This run uses the IHP SG13G2 PDK with a modified .lib file. The gates' delay, capacitance and power values were changed, so the results differ from those of the original IHP SG13G2. The other PDK files (.lef, .gds, wire RC) are unchanged.

$ cat src/rtl/layer0_feature_packer.sv
// Collects quantized features one per beat and presents each completed flat
// vector to the layer-0 neurons on a registered valid/ready output.
module layer0_feature_packer #(
  parameter int NUM_FEATURES = 32,
  parameter int FEAT_BW      = 2,
  localparam int VEC_BW      = NUM_FEATURES * FEAT_BW
) (
  input  logic              clk,
  input  logic              rst_n,
  input  logic              s_valid,
  output logic              s_ready,
  input  logic [FEAT_BW-1:0] s_data,
  input  logic              s_last,
  output logic              m_valid,
  input  logic              m_ready,
  output logic [VEC_BW-1:0] m_data,
  output logic              frame_err,
  output logic [15:0]       vec_count,
  output logic [7:0]        err_count
);

  // state   | meaning
  // COLLECT | accepting beats into the collect register
  // HOLD    | complete vector parked, waiting for the output slot to free
  typedef enum logic {COLLECT, HOLD} state_t;

  localparam int IW = (NUM_FEATURES > 1) ? $clog2(NUM_FEATURES) : 1;
  localparam logic [IW-1:0] LAST_IDX = IW'(NUM_FEATURES - 1);

  state_t            state;
  logic [IW-1:0]     idx;
  logic [VEC_BW-1:0] coll;
  logic [VEC_BW-1:0] final_vec;
  logic              at_end;
  logic              beat;
  logic              bad_frame;
  logic              slot_free;
  logic              consume;

  assign s_ready   = (state == COLLECT);
  assign beat      = s_valid && (state == COLLECT);
  assign at_end    = (idx == LAST_IDX);
  assign bad_frame = s_last ^ at_end;
  assign consume   = m_valid && m_ready;
  assign slot_free = !m_valid || m_ready;

  // Final beat merged into the collect register so it can bypass straight out.
  always_comb begin
    final_vec = coll;
    final_vec[(NUM_FEATURES-1)*FEAT_BW +: FEAT_BW] = s_data;
  end

  always_ff @(posedge clk or negedge rst_n) begin
    if (!rst_n) begin
      state     <= COLLECT;
      idx       <= '0;
      coll      <= '0;
      m_valid   <= 1'b0;
      m_data    <= '0;
      frame_err <= 1'b0;
      vec_count <= '0;
      err_count <= '0;
    end else begin
      frame_err <= 1'b0;
      if (consume) begin
        m_valid   <= 1'b0;
        vec_count <= vec_count + 16'd1;
      end

      case (state)
        COLLECT: begin
          if (beat) begin
            if (bad_frame) begin
              idx       <= '0;
              frame_err <= 1'b1;
              if (err_count != 8'hFF) err_count <= err_count + 8'd1;
            end else if (at_end) begin
              if (slot_free) begin
                m_data  <= final_vec;
                m_valid <= 1'b1;
                idx     <= '0;
              end else begin
                coll  <= final_vec;
                state <= HOLD;
              end
            end else begin
              coll[idx*FEAT_BW +: FEAT_BW] <= s_data;
              idx <= idx + 1'b1;
            end
          end
        end
        HOLD: begin
          if (slot_free) begin
            m_data  <= coll;
            m_valid <= 1'b1;
            idx     <= '0;
            state   <= COLLECT;
          end
        end
        default: state <= COLLECT;
      endcase
    end
  end

endmodule
$ cat config.mk
export PLATFORM = ihp-sg13g2
export DESIGN_NAME = layer0_feature_packer
export DESIGN_NICKNAME = d
export VERILOG_FILES = /design/src/rtl/layer0_feature_packer.sv
export SDC_FILE = /design/constraint.sdc
export NUM_CORES = 1
export LEC_CHECK = 0
export BUFFER_PORTS_ARGS = -buffer_cell sg13g2_buf_2
export CAP_MARGIN = 20
export CORE_MARGIN = 17
export CORE_UTILIZATION = 35
export CTS_CLUSTER_SIZE = 6
export DETAILED_ROUTE_END_ITERATION = 7
export LIB_FILES = /design/modified/sg13g2_stdcell_typ_1p20V_25C.lib
export PLACE_DENSITY = 0.62
export REMOVE_ABC_BUFFERS = 1
export SLEW_MARGIN = 20
export SYNTH_ARGS = -nofsm -noshare
export SYNTH_HDL_FRONTEND = slang
export SYNTH_SLANG_ARGS = --single-unit
$ cat constraint.sdc
create_clock -name clk -period 2.3 [get_ports clk]
set_input_delay 0.46 -clock clk [delete_from_list [all_inputs] [get_ports clk]]
set_output_delay 0.46 -clock clk [all_outputs]
set_load 0.005 [all_outputs]
$ cat ihp-sg13g2_excerpts/config.mk
# Excerpt of ihp-sg13g2/config.mk
# The design's config.mk overrides what is set with ?=.
export DONT_USE_CELLS += \
sg13g2_lgcp_1 \
sg13g2_sighold \
sg13g2_slgcp_1 \
sg13g2_dfrbp_2
export MIN_ROUTING_LAYER    ?= Metal2
export MAX_ROUTING_LAYER    ?= Metal5
$ cat ihp-sg13g2_excerpts/tech.lef
# Excerpt of ihp-sg13g2/lef/sg13g2_tech.lef
LAYER Metal2
  TYPE ROUTING ;
  DIRECTION VERTICAL ;
  PITCH 0.48 ;
  WIDTH 0.20 ;
END Metal2
LAYER Metal3
  TYPE ROUTING ;
  DIRECTION HORIZONTAL ;
  PITCH 0.42 ;
  WIDTH 0.20 ;
END Metal3
LAYER Metal4
  TYPE ROUTING ;
  DIRECTION VERTICAL ;
  PITCH 0.48 ;
  WIDTH 0.20 ;
END Metal4
LAYER Metal5
  TYPE ROUTING ;
  DIRECTION HORIZONTAL ;
  PITCH 0.42 ;
  WIDTH 0.20 ;
END Metal5
# Excerpt of ihp-sg13g2/lef/sg13g2_stdcell.lef
SITE CoreSite
  CLASS CORE ;
  SIZE 0.48 BY 3.78 ;
END CoreSite
$ cat ihp-sg13g2_excerpts/setRC.tcl
# Excerpt of ihp-sg13g2/setRC.tcl
# Resistance in kohm and capacitance in pF, per um of wire. Final timing uses extracted values instead.
set_layer_rc -layer Metal2 -resistance 2.53519E-03 -capacitance 1.69121E-04
set_layer_rc -layer Metal3 -resistance 1.54329E-03 -capacitance 1.82832E-04
set_layer_rc -layer Metal4 -resistance 6.31424E-04 -capacitance 1.66454E-04
set_layer_rc -layer Metal5 -resistance 6.84051E-04 -capacitance 8.57431E-05
set_wire_rc -signal -resistance 2.07259E-03 -capacitance 1.73072E-04
set_wire_rc -clock -resistance 2.48603E-03 -capacitance 1.44812E-04
$ cat ihp-sg13g2_excerpts/modified/cells.lib
/* Modified .lib (not the original IHP SG13G2 values) */
/* An excerpt, not the whole library; the values are the modified ones that the flow read. Cells:
   for some kinds of gate, the type with the most instances after synthesis of run 1. It also covers
   part of the worst setup path after layout of run 1. Delay tables are given for some arcs of that
   path, cut to the rows and columns near its slews and loads. Of an arc's conditions, only those
   that set its delay on the path are kept. Further tables are examples, with their first few index
   points only. Everything else is left out. */
/* /design/modified/sg13g2_stdcell_typ_1p20V_25C.lib (modified) */
library (sg13g2_stdcell_typ_1p20V_25C) {
  delay_model : table_lookup;
  capacitive_load_unit (1,pf);
  leakage_power_unit : "1pW";
  time_unit : "1ns";
  voltage_unit : "1V";
  input_threshold_pct_fall : 50;
  input_threshold_pct_rise : 50;
  nom_voltage : 1.2;
  output_threshold_pct_fall : 50;
  output_threshold_pct_rise : 50;
  slew_lower_threshold_pct_fall : 20;
  slew_lower_threshold_pct_rise : 20;
  slew_upper_threshold_pct_fall : 80;
  slew_upper_threshold_pct_rise : 80;
  power_lut_template (POWER_7x7ds1) {
    variable_1 : input_transition_time;
    variable_2 : total_output_net_capacitance;
  }
  lu_table_template (TIMING_DELAY_7x7ds1) {
    variable_1 : input_net_transition;
    variable_2 : total_output_net_capacitance;
  }
  power_lut_template (passive_POWER_7x1ds1) {
    variable_1 : input_transition_time;
  }
  cell (sg13g2_a21oi_1) {
    area : 9.072;
    cell_leakage_power : 84.713;
    pin (Y) {
      direction : "output";
      function : "!((A1*A2)+B1)";
      max_capacitance : 0.3;
    }
    pin (A1) {
      direction : "input";
      capacitance : 0.00298378;
    }
    pin (A2) {
      direction : "input";
      capacitance : 0.003019;
    }
    pin (B1) {
      direction : "input";
      capacitance : 0.00284951;
    }
  }
  cell (sg13g2_a21oi_2) {
    area : 14.5152;
    pin (Y) {
      direction : "output";
      function : "!((A1*A2)+B1)";
      max_capacitance : 0.6;
      timing () {
        related_pin : "A1";
        timing_sense : negative_unate;
        timing_type : combinational;
        cell_rise (TIMING_DELAY_7x7ds1) {
          index_1 ("0.0186, 0.0966");
          index_2 ("0.001, 0.0468");
          values ( \
            "0.0815364, 0.340973", \
            "0.128539, 0.402806" \
          );
        }
      }
    }
    pin (A1) {
      direction : "input";
      capacitance : 0.00575491;
    }
    pin (A2) {
      direction : "input";
      capacitance : 0.00601948;
    }
    pin (B1) {
      direction : "input";
      capacitance : 0.00558371;
    }
  }
  cell (sg13g2_and2_1) {
    area : 9.072;
    cell_leakage_power : 134.858;
    pin (X) {
      direction : "output";
      function : "(A*B)";
      max_capacitance : 0.3;
      timing () {
        related_pin : "A";
        timing_sense : positive_unate;
        timing_type : combinational;
        cell_rise (TIMING_DELAY_7x7ds1) {
          index_1 ("0.0186, 0.0966, 0.174");
          index_2 ("0.001, 0.0234, 0.039");
          values ( \
            "0.127954, 0.260708, 0.345055", \
            "0.19008, 0.324713, 0.408913", \
            "0.230849, 0.367076, 0.451713" \
          );
        }
      }
    }
    pin (A) {
      direction : "input";
      capacitance : 0.00289852;
    }
    pin (B) {
      direction : "input";
      capacitance : 0.00289118;
    }
  }
  cell (sg13g2_buf_1) {
    area : 7.2576;
    cell_leakage_power : 84.9441;
    pin (X) {
      direction : "output";
      function : "A";
      max_capacitance : 0.3;
    }
    pin (A) {
      direction : "input";
      capacitance : 0.00219549;
    }
  }
  cell (sg13g2_buf_2) {
    area : 9.072;
    pin (X) {
      direction : "output";
      function : "A";
      max_capacitance : 0.6;
      timing () {
        related_pin : "A";
        timing_sense : positive_unate;
        timing_type : combinational;
        cell_fall (TIMING_DELAY_7x7ds1) {
          index_1 ("0.0966, 0.174, 0.3294");
          index_2 ("0.001, 0.0468");
          values ( \
            "0.168379, 0.277058", \
            "0.209645, 0.321619", \
            "0.267863, 0.388068" \
          );
        }
      }
    }
    pin (A) {
      direction : "input";
      capacitance : 0.00254068;
    }
  }
  cell (sg13g2_dfrbpq_1) {
    area : 48.9888;
    cell_leakage_power : 311.415;
    pin (Q) {
      direction : "output";
      function : "IQ";
      max_capacitance : 0.3;
    }
    pin (CLK) {
      direction : "input";
      capacitance : 0.00296356;
      internal_power () {
        rise_power (passive_POWER_7x1ds1) {
          index_1 ("0.0186, 0.0966");
          values ( \
            "0.0108259, 0.0104473" \
          );
        }
      }
    }
    pin (D) {
      direction : "input";
      capacitance : 0.00151899;
    }
    pin (RESET_B) {
      direction : "input";
      capacitance : 0.00544273;
    }
    ff (IQ,IQN) {
      clear : "RESET_B'";
      clocked_on : "CLK";
      next_state : "D";
    }
  }
  cell (sg13g2_dfrbpq_2) {
    area : 50.8032;
    pin (Q) {
      direction : "output";
      function : "IQ";
      max_capacitance : 0.6;
      timing () {
        related_pin : "CLK";
        timing_sense : non_unate;
        timing_type : rising_edge;
        cell_rise (TIMING_DELAY_7x7ds1) {
          index_1 ("0.0186, 0.0966, 0.174");
          index_2 ("0.001, 0.0468");
          values ( \
            "0.227771, 0.325373", \
            "0.278838, 0.376428", \
            "0.313772, 0.41134" \
          );
        }
      }
    }
    pin (CLK) {
      direction : "input";
      capacitance : 0.00297359;
    }
    pin (D) {
      direction : "input";
      capacitance : 0.00152291;
    }
    pin (RESET_B) {
      direction : "input";
      capacitance : 0.00548987;
    }
    ff (IQ,IQN) {
      clear : "RESET_B'";
      clocked_on : "CLK";
      next_state : "D";
    }
  }
  cell (sg13g2_inv_1) {
    area : 5.4432;
    cell_leakage_power : 40.9521;
    pin (Y) {
      direction : "output";
      function : "!(A)";
      max_capacitance : 0.3;
      timing () {
        related_pin : "A";
        timing_sense : negative_unate;
        timing_type : combinational;
        cell_rise (TIMING_DELAY_7x7ds1) {
          index_1 ("0.0186, 0.0966, 0.174");
          index_2 ("0.001, 0.0234");
          values ( \
            "0.0329035, 0.135835", \
            "0.0637334, 0.203806", \
            "0.0791349, 0.257648" \
          );
        }
      }
    }
    pin (A) {
      direction : "input";
      capacitance : 0.0031542;
    }
  }
  cell (sg13g2_mux2_1) {
    area : 18.144;
    cell_leakage_power : 226.632;
    pin (X) {
      direction : "output";
      function : "(!S*A0)+(S*A1)";
      max_capacitance : 0.3;
      timing () {
        related_pin : "S";
        timing_sense : negative_unate;
        timing_type : combinational;
        when : "(A0 * !A1)";
        cell_rise (TIMING_DELAY_7x7ds1) {
          index_1 ("0.0966, 0.174, 0.3294");
          index_2 ("0.001, 0.0234, 0.039");
          values ( \
            "0.276885, 0.405869, 0.487145", \
            "0.315406, 0.444341, 0.52547", \
            "0.37008, 0.499135, 0.58038" \
          );
        }
      }
      internal_power () {
        related_pin : "S";
        rise_power (POWER_7x7ds1) {
          index_1 ("0.0186, 0.0966");
          index_2 ("0.001, 0.0234");
          values ( \
            "0.0147044, 0.0153209", \
            "0.0145564, 0.0151417" \
          );
        }
      }
    }
    pin (A0) {
      direction : "input";
      capacitance : 0.00322544;
    }
    pin (A1) {
      direction : "input";
      capacitance : 0.00334615;
    }
    pin (S) {
      direction : "input";
      capacitance : 0.00585836;
    }
  }
  cell (sg13g2_nand2_1) {
    area : 7.2576;
    cell_leakage_power : 72.3086;
    pin (Y) {
      direction : "output";
      function : "!(A*B)";
      max_capacitance : 0.3;
      internal_power () {
        related_pin : "B";
        rise_power (POWER_7x7ds1) {
          index_1 ("0.0186, 0.0966");
          index_2 ("0.001, 0.0234, 0.039");
          values ( \
            "0.00199488, 0.00214576, 0.00212052", \
            "0.00183887, 0.00200654, 0.00201186" \
          );
        }
      }
    }
    pin (A) {
      direction : "input";
      capacitance : 0.00328996;
    }
    pin (B) {
      direction : "input";
      capacitance : 0.00339506;
    }
  }
  cell (sg13g2_nand3_1) {
    area : 9.072;
    pin (Y) {
      direction : "output";
      function : "!(A*B*C)";
      max_capacitance : 0.3;
      timing () {
        related_pin : "C";
        timing_sense : negative_unate;
        timing_type : combinational;
        cell_fall (TIMING_DELAY_7x7ds1) {
          index_1 ("0.0186, 0.0966");
          index_2 ("0.001, 0.0234");
          values ( \
            "0.0731534, 0.246417", \
            "0.106103, 0.286417" \
          );
        }
      }
    }
    pin (A) {
      direction : "input";
      capacitance : 0.00328294;
    }
    pin (B) {
      direction : "input";
      capacitance : 0.00343082;
    }
    pin (C) {
      direction : "input";
      capacitance : 0.00339625;
    }
  }
  cell (sg13g2_nand4_1) {
    area : 10.8864;
    pin (Y) {
      direction : "output";
      function : "!(A*B*C*D)";
      max_capacitance : 0.3;
      timing () {
        related_pin : "C";
        timing_sense : negative_unate;
        timing_type : combinational;
        cell_fall (TIMING_DELAY_7x7ds1) {
          index_1 ("0.0186, 0.0966");
          index_2 ("0.001, 0.0234, 0.039");
          values ( \
            "0.101363, 0.329106, 0.485915", \
            "0.134195, 0.367491, 0.524833" \
          );
        }
      }
    }
    pin (A) {
      direction : "input";
      capacitance : 0.00327297;
    }
    pin (B) {
      direction : "input";
      capacitance : 0.00343179;
    }
    pin (C) {
      direction : "input";
      capacitance : 0.00345314;
    }
    pin (D) {
      direction : "input";
      capacitance : 0.00341925;
    }
  }
  cell (sg13g2_nor2_1) {
    area : 7.2576;
    cell_leakage_power : 96.1913;
    pin (Y) {
      direction : "output";
      function : "!(A+B)";
      max_capacitance : 0.3;
      timing () {
        related_pin : "A";
        timing_sense : negative_unate;
        timing_type : combinational;
        cell_rise (TIMING_DELAY_7x7ds1) {
          index_1 ("0.0186, 0.0966");
          index_2 ("0.001, 0.0234");
          values ( \
            "0.0759257, 0.31298", \
            "0.118755, 0.369312" \
          );
        }
      }
    }
    pin (A) {
      direction : "input";
      capacitance : 0.0026758;
    }
    pin (B) {
      direction : "input";
      capacitance : 0.00256877;
    }
  }
  cell (sg13g2_o21ai_1) {
    area : 9.072;
    cell_leakage_power : 119.042;
    pin (Y) {
      direction : "output";
      function : "!((A1+A2)*B1)";
      max_capacitance : 0.3;
      timing () {
        related_pin : "A1";
        timing_sense : negative_unate;
        timing_type : combinational;
        cell_rise (TIMING_DELAY_7x7ds1) {
          index_1 ("0.0186, 0.0966, 0.174");
          index_2 ("0.001, 0.0234");
          values ( \
            "0.126999, 0.424891", \
            "0.181162, 0.486461", \
            "0.21638, 0.539153" \
          );
        }
      }
    }
    pin (A1) {
      direction : "input";
      capacitance : 0.00404586;
    }
    pin (A2) {
      direction : "input";
      capacitance : 0.00400872;
    }
    pin (B1) {
      direction : "input";
      capacitance : 0.00385156;
    }
  }
  cell (sg13g2_or2_1) {
    area : 9.072;
    cell_leakage_power : 88.4691;
    pin (X) {
      direction : "output";
      function : "(A+B)";
      max_capacitance : 0.3;
    }
    pin (A) {
      direction : "input";
      capacitance : 0.00281437;
    }
    pin (B) {
      direction : "input";
      capacitance : 0.00261872;
    }
  }
  cell (sg13g2_or3_2) {
    area : 14.5152;
    pin (X) {
      direction : "output";
      function : "(A+B+C)";
      max_capacitance : 0.6;
      timing () {
        related_pin : "C";
        timing_sense : positive_unate;
        timing_type : combinational;
        cell_fall (TIMING_DELAY_7x7ds1) {
          index_1 ("0.0186, 0.0966");
          index_2 ("0.001, 0.0468");
          values ( \
            "0.158922, 0.257318", \
            "0.19108, 0.289268" \
          );
        }
      }
    }
    pin (A) {
      direction : "input";
      capacitance : 0.00294769;
    }
    pin (B) {
      direction : "input";
      capacitance : 0.00287456;
    }
    pin (C) {
      direction : "input";
      capacitance : 0.00273225;
    }
  }
  cell (sg13g2_xnor2_1) {
    area : 14.5152;
    cell_leakage_power : 132.442;
    pin (Y) {
      direction : "output";
      function : "!(A^B)";
      max_capacitance : 0.3;
      timing () {
        related_pin : "A";
        timing_sense : non_unate;
        timing_type : combinational;
        cell_rise (TIMING_DELAY_7x7ds1) {
          index_1 ("0.0186, 0.0966, 0.174");
          index_2 ("0.001, 0.0234, 0.039");
          values ( \
            "0.0892096, 0.305721, 0.453209", \
            "0.134378, 0.358476, 0.506562", \
            "0.162437, 0.404042, 0.553407" \
          );
        }
      }
    }
    pin (A) {
      direction : "input";
      capacitance : 0.00539692;
    }
    pin (B) {
      direction : "input";
      capacitance : 0.00488478;
    }
  }
}
The following results are with the modified .lib, not the original.
After elaboration in Yosys (flattened, before gate mapping)
Cells that the tools add are included.
{"block": "word_totals", "in_bits": 7, "regBits": 160}
{"block": "op_classes", "n_reduce_logical": 8, "shifts": 2, "mux": 28, "eq_ne": 8, "n_addsub": 4, "bitwise": 4}
{"operator": "two-way mux 64 bit", "n": 7}
{"operator": "one-hot mux 64 bit (2 select lines)", "n": 1}
{"operator": "bitwise mux 64 bit", "n": 1}
{"operator": "variable shift 2 x 34 -> 64 bit, first input constant", "n": 1}
{"operator": "indexed part select 2 x 34 -> 64 bit", "n": 1}
{"operator": "negation 6 -> 34 bit", "n": 1}
{"operator": "two-way mux 5 bit", "n": 4}
{"operator": "adder 16 x 1 -> 16 bit, second input constant", "n": 1}
{"operator": "two-way mux 1 bit", "n": 12}
{"operator": "AND reduction 4 bit", "n": 3}
{"operator": "one-hot mux 5 bit (2 select lines)", "n": 1}
{"operator": "adder 8 x 1 -> 8 bit, second input constant", "n": 1}
{"operator": "inequality test 2 x 1 -> 1 bit, second input constant", "n": 4}
{"operator": "inequality test 8 bit, second input constant", "n": 1}
{"operator": "adder 5 x 1 -> 5 bit, second input constant", "n": 1}
{"operator": "== test 5 bit, second input constant", "n": 1}
{"operator": "AND reduction 5 bit", "n": 1}
{"operator": "inequality test 2 bit, second input constant", "n": 2}
{"operator": "one-hot mux 1 bit (2 select lines)", "n": 2}
{"operator": "inverter 1 bit", "n": 3}
{"operator": "logical AND 1 bit", "n": 2}
{"operator": "logical NOT 1 bit", "n": 1}
{"operator": "logical OR 1 bit", "n": 1}
{"operator": "bitwise XOR 1 bit", "n": 1}

Logic depth before layout (Yosys ltp)
Gate-level depths: netlist of run 1.
{"block": "depth", "depth_word": 7, "ltp_mapped": 8}

Worst setup path after synthesis of run 1
Ideal clock, no wire load.
{"block": "synth_path", "path_type": "input port to flip-flop", "from": "input s_last", "to": "register coll[56]", "arrival_ns": 2.042, "stages": 6, "path_buffers": 1, "path_slack_ns": 0.074, "setup_time_ns": 0.184, "path_cell_list": "buf_2 nor2_1 nand2_1 nor3_2 and3_1 mux2_1"}
{"block": "synth_via", "elab_chain_len": 3}
{"element": "start, declared", "line": "13", "rtl": "input logic s_last,"}
{"element": "bitwise XOR 1 bit", "line": "43", "rtl": "assign bad_frame = s_last ^ at_end;"}
{"element": "inverter 1 bit (no line)"}
{"element": "AND reduction 4 bit (no line)"}
{"element": "end signal, assigned", "line": "83", "rtl": "coll <= final_vec;"}
{"element": "end signal, assigned by index", "line": "87", "rtl": "coll[idx*FEAT_BW +: FEAT_BW] <= s_data;"}
{"element": "end, declared", "line": "32", "rtl": "logic [VEC_BW-1:0] coll;"}
Every way passes these cells.
A chain may end at the register's enable or synchronous reset.

Worst setup path after layout of run 1
{"block": "layout_path", "from": "register idx[2]", "to": "register err_count[6]"}
{"block": "layout_via", "elab_chain_len": 3}
{"element": "start, declared", "line": "31", "rtl": "logic [IW-1:0] idx;"}
{"element": "start signal, assigned", "line": "88", "rtl": "idx <= idx + 1'b1;"}
{"element": "== test 5 bit", "line": "42", "rtl": "assign at_end = (idx == LAST_IDX);"}
{"element": "bitwise XOR 1 bit", "line": "43"}
{"element": "AND reduction 4 bit (no line)"}
{"element": "end signal, assigned", "line": "76", "rtl": "if (err_count != 8'hFF) err_count <= err_count + 8'd1;"}
{"element": "end, declared", "line": "19", "rtl": "output logic [7:0] err_count"}
Every way passes these cells.

Use of the excerpt's cells after synthesis of run 1
{"cell": "dfrbpq_1", "n": 160, "total_area_um2": 7838.2}
{"cell": "mux2_1", "n": 133, "total_area_um2": 2413.2}
{"cell": "nand2_1", "n": 34, "total_area_um2": 246.8}
{"cell": "xnor2_1", "n": 17, "total_area_um2": 246.8}
{"cell": "nor2_1", "n": 16, "total_area_um2": 116.1}
{"cell": "and2_1", "n": 15, "total_area_um2": 136.1}
{"cell": "nand3_1", "n": 14, "total_area_um2": 127.0}
{"cell": "buf_1", "n": 12, "total_area_um2": 87.1}
{"cell": "o21ai_1", "n": 9, "total_area_um2": 81.6}
{"cell": "a21oi_1", "n": 8, "total_area_um2": 72.6}
{"cell": "nand4_1", "n": 7, "total_area_um2": 76.2}
{"cell": "inv_1", "n": 7, "total_area_um2": 38.1}
{"cell": "buf_2", "n": 4, "total_area_um2": 36.3}
{"cell": "or2_1", "n": 2, "total_area_um2": 18.1}
{"cell": "a21oi_2", "n": 1, "total_area_um2": 14.5}
{"cell": "or3_2", "n": 1, "total_area_um2": 14.5}
{"cell": "other types (15)", "n": 48, "total_area_um2": 700.4}
{"cell": "total", "n": 488, "total_area_um2": 12263.5}

Slew, load and delay along the final worst setup path of run 1
Loads are pin plus wire capacitance. Wire resistance can move a delay away from a plain table lookup.
{"block": "layout_path_start", "path_type": "flip-flop to flip-flop", "launch_clk_at_ns": 0.6994}
{"cell": "dfrbpq_2", "arc": "CLK to Q", "edges": "rise to rise", "wire_delay_in_ns": 0.0000, "input_slew_ns": 0.0463, "fanout": 6, "output_load_pF": 0.0238, "cell_delay_ns": 0.2944}
{"cell": "nand3_1", "arc": "C to Y", "edges": "rise to fall", "wire_delay_in_ns": 0.0002, "input_slew_ns": 0.0815, "fanout": 4, "output_load_pF": 0.0227, "cell_delay_ns": 0.2728}
{"cell": "buf_2", "arc": "A to X", "edges": "fall to fall", "wire_delay_in_ns": 0.0005, "input_slew_ns": 0.2640, "fanout": 2, "output_load_pF": 0.0094, "cell_delay_ns": 0.2648}
{"cell": "or3_2", "arc": "C to X", "edges": "fall to fall", "wire_delay_in_ns": 0.0000, "input_slew_ns": 0.0637, "fanout": 2, "output_load_pF": 0.0108, "cell_delay_ns": 0.1986}
{"cell": "a21oi_2", "arc": "A1 to Y", "edges": "fall to rise", "wire_delay_in_ns": 0.0001, "input_slew_ns": 0.0574, "fanout": 2, "output_load_pF": 0.0202, "cell_delay_ns": 0.2169}
{"cell": "buf_8", "arc": "A to X", "edges": "rise to rise", "wire_delay_in_ns": 0.0004, "input_slew_ns": 0.2251, "fanout": 7, "output_load_pF": 0.0313, "cell_delay_ns": 0.2466}
{"cell": "nand4_1", "arc": "C to Y", "edges": "rise to fall", "wire_delay_in_ns": 0.0003, "input_slew_ns": 0.0650, "fanout": 1, "output_load_pF": 0.0073, "cell_delay_ns": 0.1863}
{"cell": "mux2_1", "arc": "S to X", "edges": "fall to rise", "wire_delay_in_ns": 0.0000, "input_slew_ns": 0.1719, "fanout": 1, "output_load_pF": 0.0037, "cell_delay_ns": 0.3297}
{"block": "layout_capture", "arrival_ns": 2.7109, "t_required_ns": 2.8280, "path_slack_ns": 0.1171}

The following results are with the modified .lib, not the original.
==> reports/metrics.yaml, run 1 <==
status: "complete, but fails checks"
violations: "max-fanout violations"
tightest_slew_ns: 0.445
cts_tree: "built"
grt_max_degree: 17
core_sq_mm: 0.0346
drtPass1Iterations: 4
ant_nets: 0
start_kind: "flop"
slowest_stage: "mux2_1"
rows: 49
groute.usage.overall_pct: 6.13
worstPathArrival_ns: 2.71
gp_congestion: 0.498
ys.flop_type: "dfrbpq_1"
syn_area_per_cell_sq_um: 25.1
fin_hold_ws_ns: 0.128
nFillCells: 1970
r2r_cells: 7
critPathKind: "reg -> reg"
finalMaxSlewViolations: 0
critPathMaxStageDelay_ns: 0.33
taps: 0
hold_class: "in -> reg"
ys_seq_area_share_pct: 63.9
p_total_mw: 8.69
synth_top_area_share_pct: 63.9
viasPerCell: 5.93
syn2layout_area_growth_pct: 25.0
pin_count: 98
rsz0062_at_grt: "yes"
synth_area_leaders: "dfrbpq_1, mux2_1, nand2_1"
cts_made_buffers: 49
synth_mux_area_share_pct: 19.7
leakagePower_nw: 1440
syn-cell-area_sq_mm: 0.0123
peakVddDrop_mv: 7.83
yosysWarnings: 1
grt_pass1_wl_microns: 33900
path_clk_slew_ns: 0.05
dieArea_sq_mm: 0.0489
fin_skew_ns: 0.00841
fin_crit_sh_pct: 94.9
p_per_area_mw_per_mm2: 567
die_x_microns: 221
antenna_found_initial: 0
clockBufferDepth: 3
crit_fanout: 7
setup_viol: 0
synth_xor_xnor_area_share_pct: 2.37
final_core_util_pct: 44.3
max_freq_mhz: 458
vias: 4152
synth_comb_area_leader: "multiplexers"
slew_headroom_pct: 82.2
drv_fanout: 1
yosysUniqueCellTypes: 31
clock-sinks: 160
min_period_ns: 2.18
hpwl_microns: 16700
start_util_pct: 35.5
synth_compound_area_share_pct: 1.38
clockRootBuffer: "buf_8"
hold_viol: 0
drive_gt1_share_pct: 28.3
grt_overflow: 0
pre_cts_ws_ns: -0.0612
min_path_cells: 3
drc: 0
syn_inst: 488
critical_path_required_ns: 2.83
routed_wl_microns: 22000
num_antenna_cells: 0
synth_simple_gate_area_share_pct: 8.98
drv_cap: 0
endpoint_kind: "flop"
yosysMostFrequentCell: "dfrbpq_1"
htree_levels: 5
clock_latency_ns: 0.70
fp.dieH_microns: 221
port_buffers: 97
setup_ws_ns: 0.117
ys_seq_elements: 160
synth_top_area_cell: "dfrbpq_1"
synth_commonest_cells: "dfrbpq_1, mux2_1, nand2_1, xnor2_1, nor2_1"
first_global_vias: 4723
drt_iter0_drc: 132
fin_nets: 709
cp_cell_sequence: "nand3_1 -> buf_2 -> or3_2 -> a21oi_2 -> buf_8 -> nand4_1 -> mux2_1"
wire_per_inst_microns: 31.4
[path summary, 6_finish.rpt]
| check | startpoint | endpoint | slack (ns) |
|---|---|---|---|
| hold reg to reg | vec_count[1] | vec_count[1] | 0.44 |
| setup / recovery | idx[2] | err_count[6] | 0.12 |
| hold / removal | m_ready | vec_count[1] | 0.13 |
| setup reg to reg | idx[2] | err_count[6] | 0.12 |
| min in group asynchronous | rst_n | m_data[60] | 0.47 |
| max in group asynchronous | rst_n | m_data[25] | 1.20 |
[where the power goes]
part	total, mW	internal (mW)	switching [mW]
Combinational	0.386	0.234	0.152
Sequential	3.91	3.83	0.0776
Clock	4.39	3.48	0.906
Total	8.69	7.55	1.14
[layout make-up]
cell class / instances / area, sq um / area share (%)
sequential: 160 / 7840 / 51.2
multi-input combinational: 293 / 4020 / 26.2
timing repair buffer: 191 / 1920 / 12.6
clock buffer: 49 / 1500 / 9.82
inverter: 7 / 38.1 / 0.249
[routing by layer]
layer	vias to the layer above	wire, microns	GRT usage [%]
Metal4	0	202	0
Metal1	2252	-	-
Metal5	-	0	0
Metal2	1866	12100	14.9
Metal3	34	9710	10.1
[metrics by stage]
step	cell area [sq um]	setup TNS (ns)	cells
after global placement	13700	-0.0250	643
after detailed placement	13700	-0.204	643
final	15300	0	700
after floorplan	11800	-49.56	460
after CTS	15200	0	692
after global routing	15300	-0.0453	700
[sequential cells by signal (all words and copies together), names as in the netlist]
name / count
vec_count: 16
m_data: 64
idx: 5
state: 1
frame_err: 1
coll: 64
err_count: 8
m_valid: 1
[critical path: cells and delay by family, from the launching register on]
kind | cells | cell delay (ns)
simple gates | 3 | 0.66
buf+inv | 2 | 0.51
mux | 1 | 0.33
flops | 1 | 0.29
compound gates | 1 | 0.22
[cells in the final DEF, fill, tap and decap left out, types with 5 or more instances in the layout]
cell type  netlist  routed
dfrbpq_1       160     157
mux2_1         133     133
buf_2            4     107
buf_1           12      63
buf_8            6      54
nand2_1         34      32
xnor2_1         17      17
buf_16           2      16
nor2_1          16      15
nand3_1         14      14
and2_1          15      12
o21ai_1          9       9
inv_1            7       7
nor2b_1          9       7
nand4_1          7       7
a21oi_1          8       6
and3_1           6       6
nor3_1           6       5
[kinds of logic (layout without fill, tap and decap cells)]
family	count (synthesis)	in the layout
and+or+nand+nor	122	122
DFF	160	160
AOI/OAI and AO/OA	18	18
xor gates and xnor gates	20	20
buffers and inverters	35	247
muxes	133	133
[timing repair]
item / CTS / global route
resized for setup: 1 / 18
pin swaps: 1 / 6
setup endpoints to repair: 3 / 111
hold buffers: 0 / 0
hold endpoints to repair: 0 / 0
setup buffers: 0 / 8
(Power assumes the default switching activity.)
==> inputs of run 2 (changes only) <==
--- a/config.mk
+++ b/config.mk
@@ -8,13 +8,14 @@
 export BUFFER_PORTS_ARGS = -buffer_cell sg13g2_buf_2
 export CAP_MARGIN = 20
 export CORE_MARGIN = 17
-export CORE_UTILIZATION = 35
+export CORE_UTILIZATION = 50
 export CTS_CLUSTER_SIZE = 6
 export DETAILED_ROUTE_END_ITERATION = 7
 export LIB_FILES = /design/modified/sg13g2_stdcell_typ_1p20V_25C.lib
-export PLACE_DENSITY = 0.62
+export PLACE_DENSITY = 0.82
 export REMOVE_ABC_BUFFERS = 1
 export SLEW_MARGIN = 20
 export SYNTH_ARGS = -nofsm -noshare
 export SYNTH_HDL_FRONTEND = slang
 export SYNTH_SLANG_ARGS = --single-unit
+export TNS_END_PERCENT = 5
The following results are with the modified .lib, not the original.
==> run 2 against run 1 <==
  * The run still ends with max-fanout violations unresolved
  * Sequential power is essentially flat
  * Critical path type unchanged
  * Largest power group unchanged
  * Die area shrank 26%
  * Final cell count shrank 1.0%
  * Via count grew 3.9%
  * Count of clock-buffer cells in the layout is the same
  * Non-clock buffer count shrank 7
  * Register-to-register slack lost 0.03 ns
  * Combinational power is essentially flat
  * Wire length shrank 4.2%
  * Critical endpoint unchanged
  * Global-route usage grew 1.8 points
==> reports/metrics.yaml, run 2 (same netlist as run 1, synthesis figures left out) <==
r2r_cells: 6
p_total_mw: 8.68
groute.usage.overall_pct: 7.90
rsz0062_at_grt: "yes"
p_int_mw: 7.54
slew_headroom_pct: 80.2
critPathKind: "reg -> reg"
pin_count: 98
r2r_start: "idx[0]"
cts_tree: "built"
start_kind: "flop"
drtPass1Iterations: 4
ant_nets: 0
crit_fanout: 5
path_depth: 6
r2r_end: "err_count[6]"
gp_congestion: 0.490
slowest_stage: "o21ai_1"
drv_fanout: 1
endpoint: "err_count[6]"
antenna_found_initial: 0
wire_per_inst_microns: 30.4
pwr-share-comb_pct: 4.5
status: "complete, but fails checks"
min_period_ns: 2.22
finalMaxSlewViolations: 0
clock-sinks: 160
grt_overflow: 0
crit_family: "compound AO/OA/AOI/OAI gates"
drc: 0
nFillCells: 1065
grt_pass1_wl_microns: 33300
die_x_microns: 191
power_switching_mw: 1.14
layout_commonest_cell: "dfrbpq_1"
cts_made_buffers: 49
r2r_slack_ns: 0.08
drive_gt1_share_pct: 27.8
syn2layout_area_growth_pct: 24.2
setup_viol: 0
pre_cts_ws_ns: -0.0673
drt_iter0_drc: 183
peakVddDrop_mv: 4.85
port_buffers: 97
p_per_area_mw_per_mm2: 570
endpoint_kind: "flop"
leakagePower_nw: 667
critPathLaunch: "idx[0]"
critPathMaxStageDelay_ns: 0.47
viasPerCell: 6.22
drv_cap: 0
tns_ns: 0
top_regs: "coll: 64 flops, m_data: 64 flops, vec_count: 16 flops"
clockBufferDepth: 3
setup_ws_ns: 0.0849
tightest_slew_ns: 0.497
routed_wl_microns: 21000
fin_nets: 702
dieArea_sq_mm: 0.0363
clockRootBuffer: "buf_8"
start_util_pct: 52.0
fp.dieH_microns: 191
hold_viol: 0
fin_crit_sh_pct: 96.3
power_frac_clock_pct: 50.5
fin_skew_ns: 0.00906
htree_levels: 5
hpwl_microns: 15700
switching_share_pct: 13.1
clock_latency_ns: 0.70
pwr-share-seq_pct: 45.1
taps: 0
core_sq_mm: 0.0236
grt_max_degree: 17
crit_buf_inv: 1
rows: 40
worstPathArrival_ns: 2.74
final_cell_mix: "dfrbpq_1, mux2_1, buf_2"
violations: "max-fanout violations"
num_antenna_cells: 0
critical_path_required_ns: 2.83
max_freq_mhz: 451
first_global_vias: 4709
path_clk_slew_ns: 0.05
hold_class: "in -> reg"
vias: 4313
cp_cell_sequence: "nand3_1 -> o21ai_1 -> a21oi_2 -> buf_2 -> nand4_1 -> mux2_1"
[run 2: changes by cell type in the layout (fill, tap and decap cells not counted), sizes merged]
cell,change
buf,-7
[run 2: worst min-delay path by stage]
stage,start,endpoint,slack [ns],cells after the start
floorplan,vec_count[15],vec_count[15],0.40,1
global placement,vec_count[15],vec_count[15],0.40,1
detailed placement,vec_count[15],vec_count[15],0.40,1
CTS,m_ready,vec_count[0],0.09,3
global route,m_ready,vec_count[0],0.10,3
finish,m_ready,vec_count[0],0.11,3
[run 2: what timing repair did]
item / 4_1_cts / 5_1_grt
gates resized for setup: 3 / 12
setup endpoints to repair: 22 / 93
setup buffers: 0 / 3
pin swaps: 1 / 4
hold endpoints to repair: 0 / 0
hold buffers: 0 / 0
[run 2: tightest hold or removal path, delay by kind of cell]
kind	cells	cell delay (ns)
xor gates and xnor gates	1	0.09
buffers and inverters	1	0.13
and+or+nand+nor	1	0.07
[run 2: power by group through the flow]
stage | clock, mW | combinational (mW) | sequential, mW
6_report | 4.38 | 0.387 | 3.91
3_5_place_dp | 0 | 0.381 | 3.97
5_1_grt | 4.54 | 0.416 | 3.92
4_1_cts | 4.41 | 0.386 | 3.91
2_1_floorplan | 0 | 0.164 | 3.95
3_3_place_gp | 0 | 0.368 | 3.96
[run 2: layout make-up]
cell class / count / area (sq um) / area share (%)
multi-input combinational: 293 / 4010 / 26.3
inverter: 7 / 38.1 / 0.250
clock buffer: 49 / 1500 / 9.87
timing repair buffer: 184 / 1830 / 12.0
sequential: 160 / 7840 / 51.5
[run 2: metal layers]
layer	track usage (%)	wire [microns]	share of wire, %
Metal4	0.0123	244	1.2
Metal5	0	0	0
Metal2	20.2	11900	56
Metal3	12.2	8920	42
[run 2: metrics by stage]
| stage | hold WS (ns) | instance area (sq um) | std cells | utilization, % |
|---|---|---|---|---|
| detailed placement | 0.403 | 13700 | 641 | 57.9 |
| finish | 0.115 | 15200 | 693 | 64.6 |
| CTS | 0.0884 | 15200 | 690 | 64.4 |
| global route | 0.105 | 15200 | 693 | 64.6 |
| global placement | 0.404 | 13700 | 641 | 57.9 |
| floorplan | 0.398 | 11800 | 460 | - |
==> inputs of run 3 (changes only) <==
--- a/config.mk
+++ b/config.mk
@@ -9,6 +9,7 @@
 export CAP_MARGIN = 20
 export CORE_MARGIN = 17
 export CORE_UTILIZATION = 50
+export CTS_BUF_LIST = sg13g2_buf_2
 export CTS_CLUSTER_SIZE = 6
 export DETAILED_ROUTE_END_ITERATION = 7
 export LIB_FILES = /design/modified/sg13g2_stdcell_typ_1p20V_25C.lib
The following results are with the modified .lib, not the original.
==> run 3 against run 2 <==
  * The run still ends with max-fanout violations unresolved
  * Clock power shrank 69%
  * Non-clock buffer count grew 3
  * Total power shrank 36%
  * Sequential power shrank 1%
  * Hold slack gained 0.14 ns
  * Largest cell class unchanged
==> reports/metrics.yaml, run 3 (same netlist as run 1, synthesis figures left out) <==
r2r_end: "m_data[14]"
clockBufferDepth: 3
rows: 40
p_per_area_mw_per_mm2: 391
seq_area_sq_mm: 0.00784
antenna_found_initial: 0
multi_input_area_sq_mm: 0.00401
layout_commonest_cell: "buf_2"
leakagePower_nw: 709
status: "complete, but fails checks"
wire_per_inst_microns: 29.7
drc: 0
htree_levels: 5
max_freq_mhz: 460
dieArea_sq_mm: 0.0363
final_cell_mix: "buf_2, dfrbpq_1, mux2_1"
slew_headroom_pct: 81.1
drtPass1Iterations: 4
critical_path_required_ns: 2.95
hold_viol: 0
slowest_stage: "dfrbpq_2"
gp_congestion: 0.490
finalMaxSlewViolations: 0
num_antenna_cells: 0
stdcell_count: 696
drv_fanout: 1
drt_iter0_drc: 192
taps: 0
cp_cell_sequence: "nand3_1 -> buf_2 -> nor2_2 -> a21oi_2 -> or2_1 -> buf_8 -> buf_8 -> mux2_1"
tns_ns: 0
grt_pass1_wl_microns: 32800
routed_wl_microns: 20700
nFillCells: 1142
port_buffers: 97
clock_latency_ns: 0.85
core_sq_mm: 0.0236
crit_top_cell: "buf_8"
pin_count: 98
violations: "max-fanout violations"
critPathKind: "reg -> reg"
dpl.cell_count: 641
worstPathArrival_ns: 2.82
grt_overflow: 0
cts_made_buffers: 49
hold_class: "in -> async"
r2r_slack_ns: 0.12
crit_fanout: 8
start_kind: "flop"
viasPerCell: 6.15
fin_crit_sh_pct: 94.6
min_period_ns: 2.18
groute.usage.overall_pct: 7.79
clock-sinks: 160
tightest_slew_ns: 0.473
fp.dieH_microns: 191
critPathMaxStageDelay_ns: 0.33
rsz0062_at_grt: "yes"
start_util_pct: 52.0
path_clk_slew_ns: 0.12
r2r_start: "idx[0]"
vias: 4282
fin_nets: 705
top_regs: "coll: 64 flops, m_data: 64 flops, vec_count: 16 flops"
critPathLaunch: "idx[0]"
syn2layout_area_growth_pct: 16.4
drive_gt1_share_pct: 28.2
clockRootBuffer: "buf_2"
hpwl_microns: 15700
die_x_microns: 191
drv_cap: 0
ant_nets: 0
r2r_cells: 8
setup_viol: 0
fin_skew_ns: 0.0399
cts_tree: "built"
endpoint: "m_data[14]"
grt_max_degree: 17
peakVddDrop_mv: 3.52
endpoint_kind: "flop"
first_global_vias: 4709
-- run 3: worst min-delay path by stage --
| stage | end | slack, ns | startpoint | cells after the start |
|---|---|---|---|---|
| floorplan | vec_count[15] | 0.40 | vec_count[15] | 1 |
| global placement | vec_count[15] | 0.40 | vec_count[15] | 1 |
| detailed placement | vec_count[15] | 0.40 | vec_count[15] | 1 |
| CTS | coll[17] | 0.05 | s_data[1] | 2 |
| global route | coll[52] | 0.17 | rst_n | 2 |
| finish | coll[52] | 0.25 | rst_n | 2 |
-- run 3: per-stage QoR --
| stage | power [mW] | hold slack (ns) | cell area (sq um) | util (%) | setup slack (ns) |
|---|---|---|---|---|---|
| 3_5_place_dp | 4.35 | 0.403 | 13700 | 57.9 | -0.0673 |
| 2_1_floorplan | 4.11 | 0.398 | 11800 | - | -0.702 |
| 5_1_grt | 5.75 | 0.171 | 14300 | 60.5 | -0.0377 |
| 3_3_place_gp | 4.33 | 0.404 | 13700 | 57.9 | 0.0479 |
| 4_1_cts | 5.59 | 0.0522 | 14100 | 59.9 | -0.0367 |
| 6_report | 5.58 | 0.254 | 14300 | 60.5 | 0.125 |
-- run 3: report_power, final --
part           internal (mW)  switching, mW
registers               3.78         0.0771
logic                  0.234          0.156
clock network          0.700          0.638
total                   4.71          0.870
-- run 3: routing by layer --
layer	GRT usage [%]	vias to the layer above	wire length (microns)
Metal1	-	2226	-
Metal2	19.8	2014	11500
Metal3	12.2	42	8940
Metal4	0	0	252
Metal5	0	-	0
-- run 3: critical path: cells and delay by family (launching register included) --
| kind | cells | cell delay, ns |
|---|---|---|
| AOI/OAI and AO/OA | 1 | 0.18 |
| buffers and inverters | 3 | 0.66 |
| muxes | 1 | 0.26 |
| and+or+nand+nor | 3 | 0.55 |
| DFF | 1 | 0.33 |
-- run 3: layout make-up --
| type | count | share of cell area [%] |
|---|---|---|
| multi-input combinational | 293 | 28.1 |
| sequential | 160 | 54.9 |
| inverter | 7 | 0.267 |
| clock buffer | 49 | 3.11 |
| timing repair buffer | 187 | 13.6 |
-- run 3: repair_timing --
item | 4_1_cts | 5_1_grt
hold endpoints to repair | 2 | 2
setup buffers | 0 | 3
setup endpoints to repair | 19 | 100
hold buffers | 1 | 2
gates resized for setup | 3 | 18
pin swaps | 0 | 4
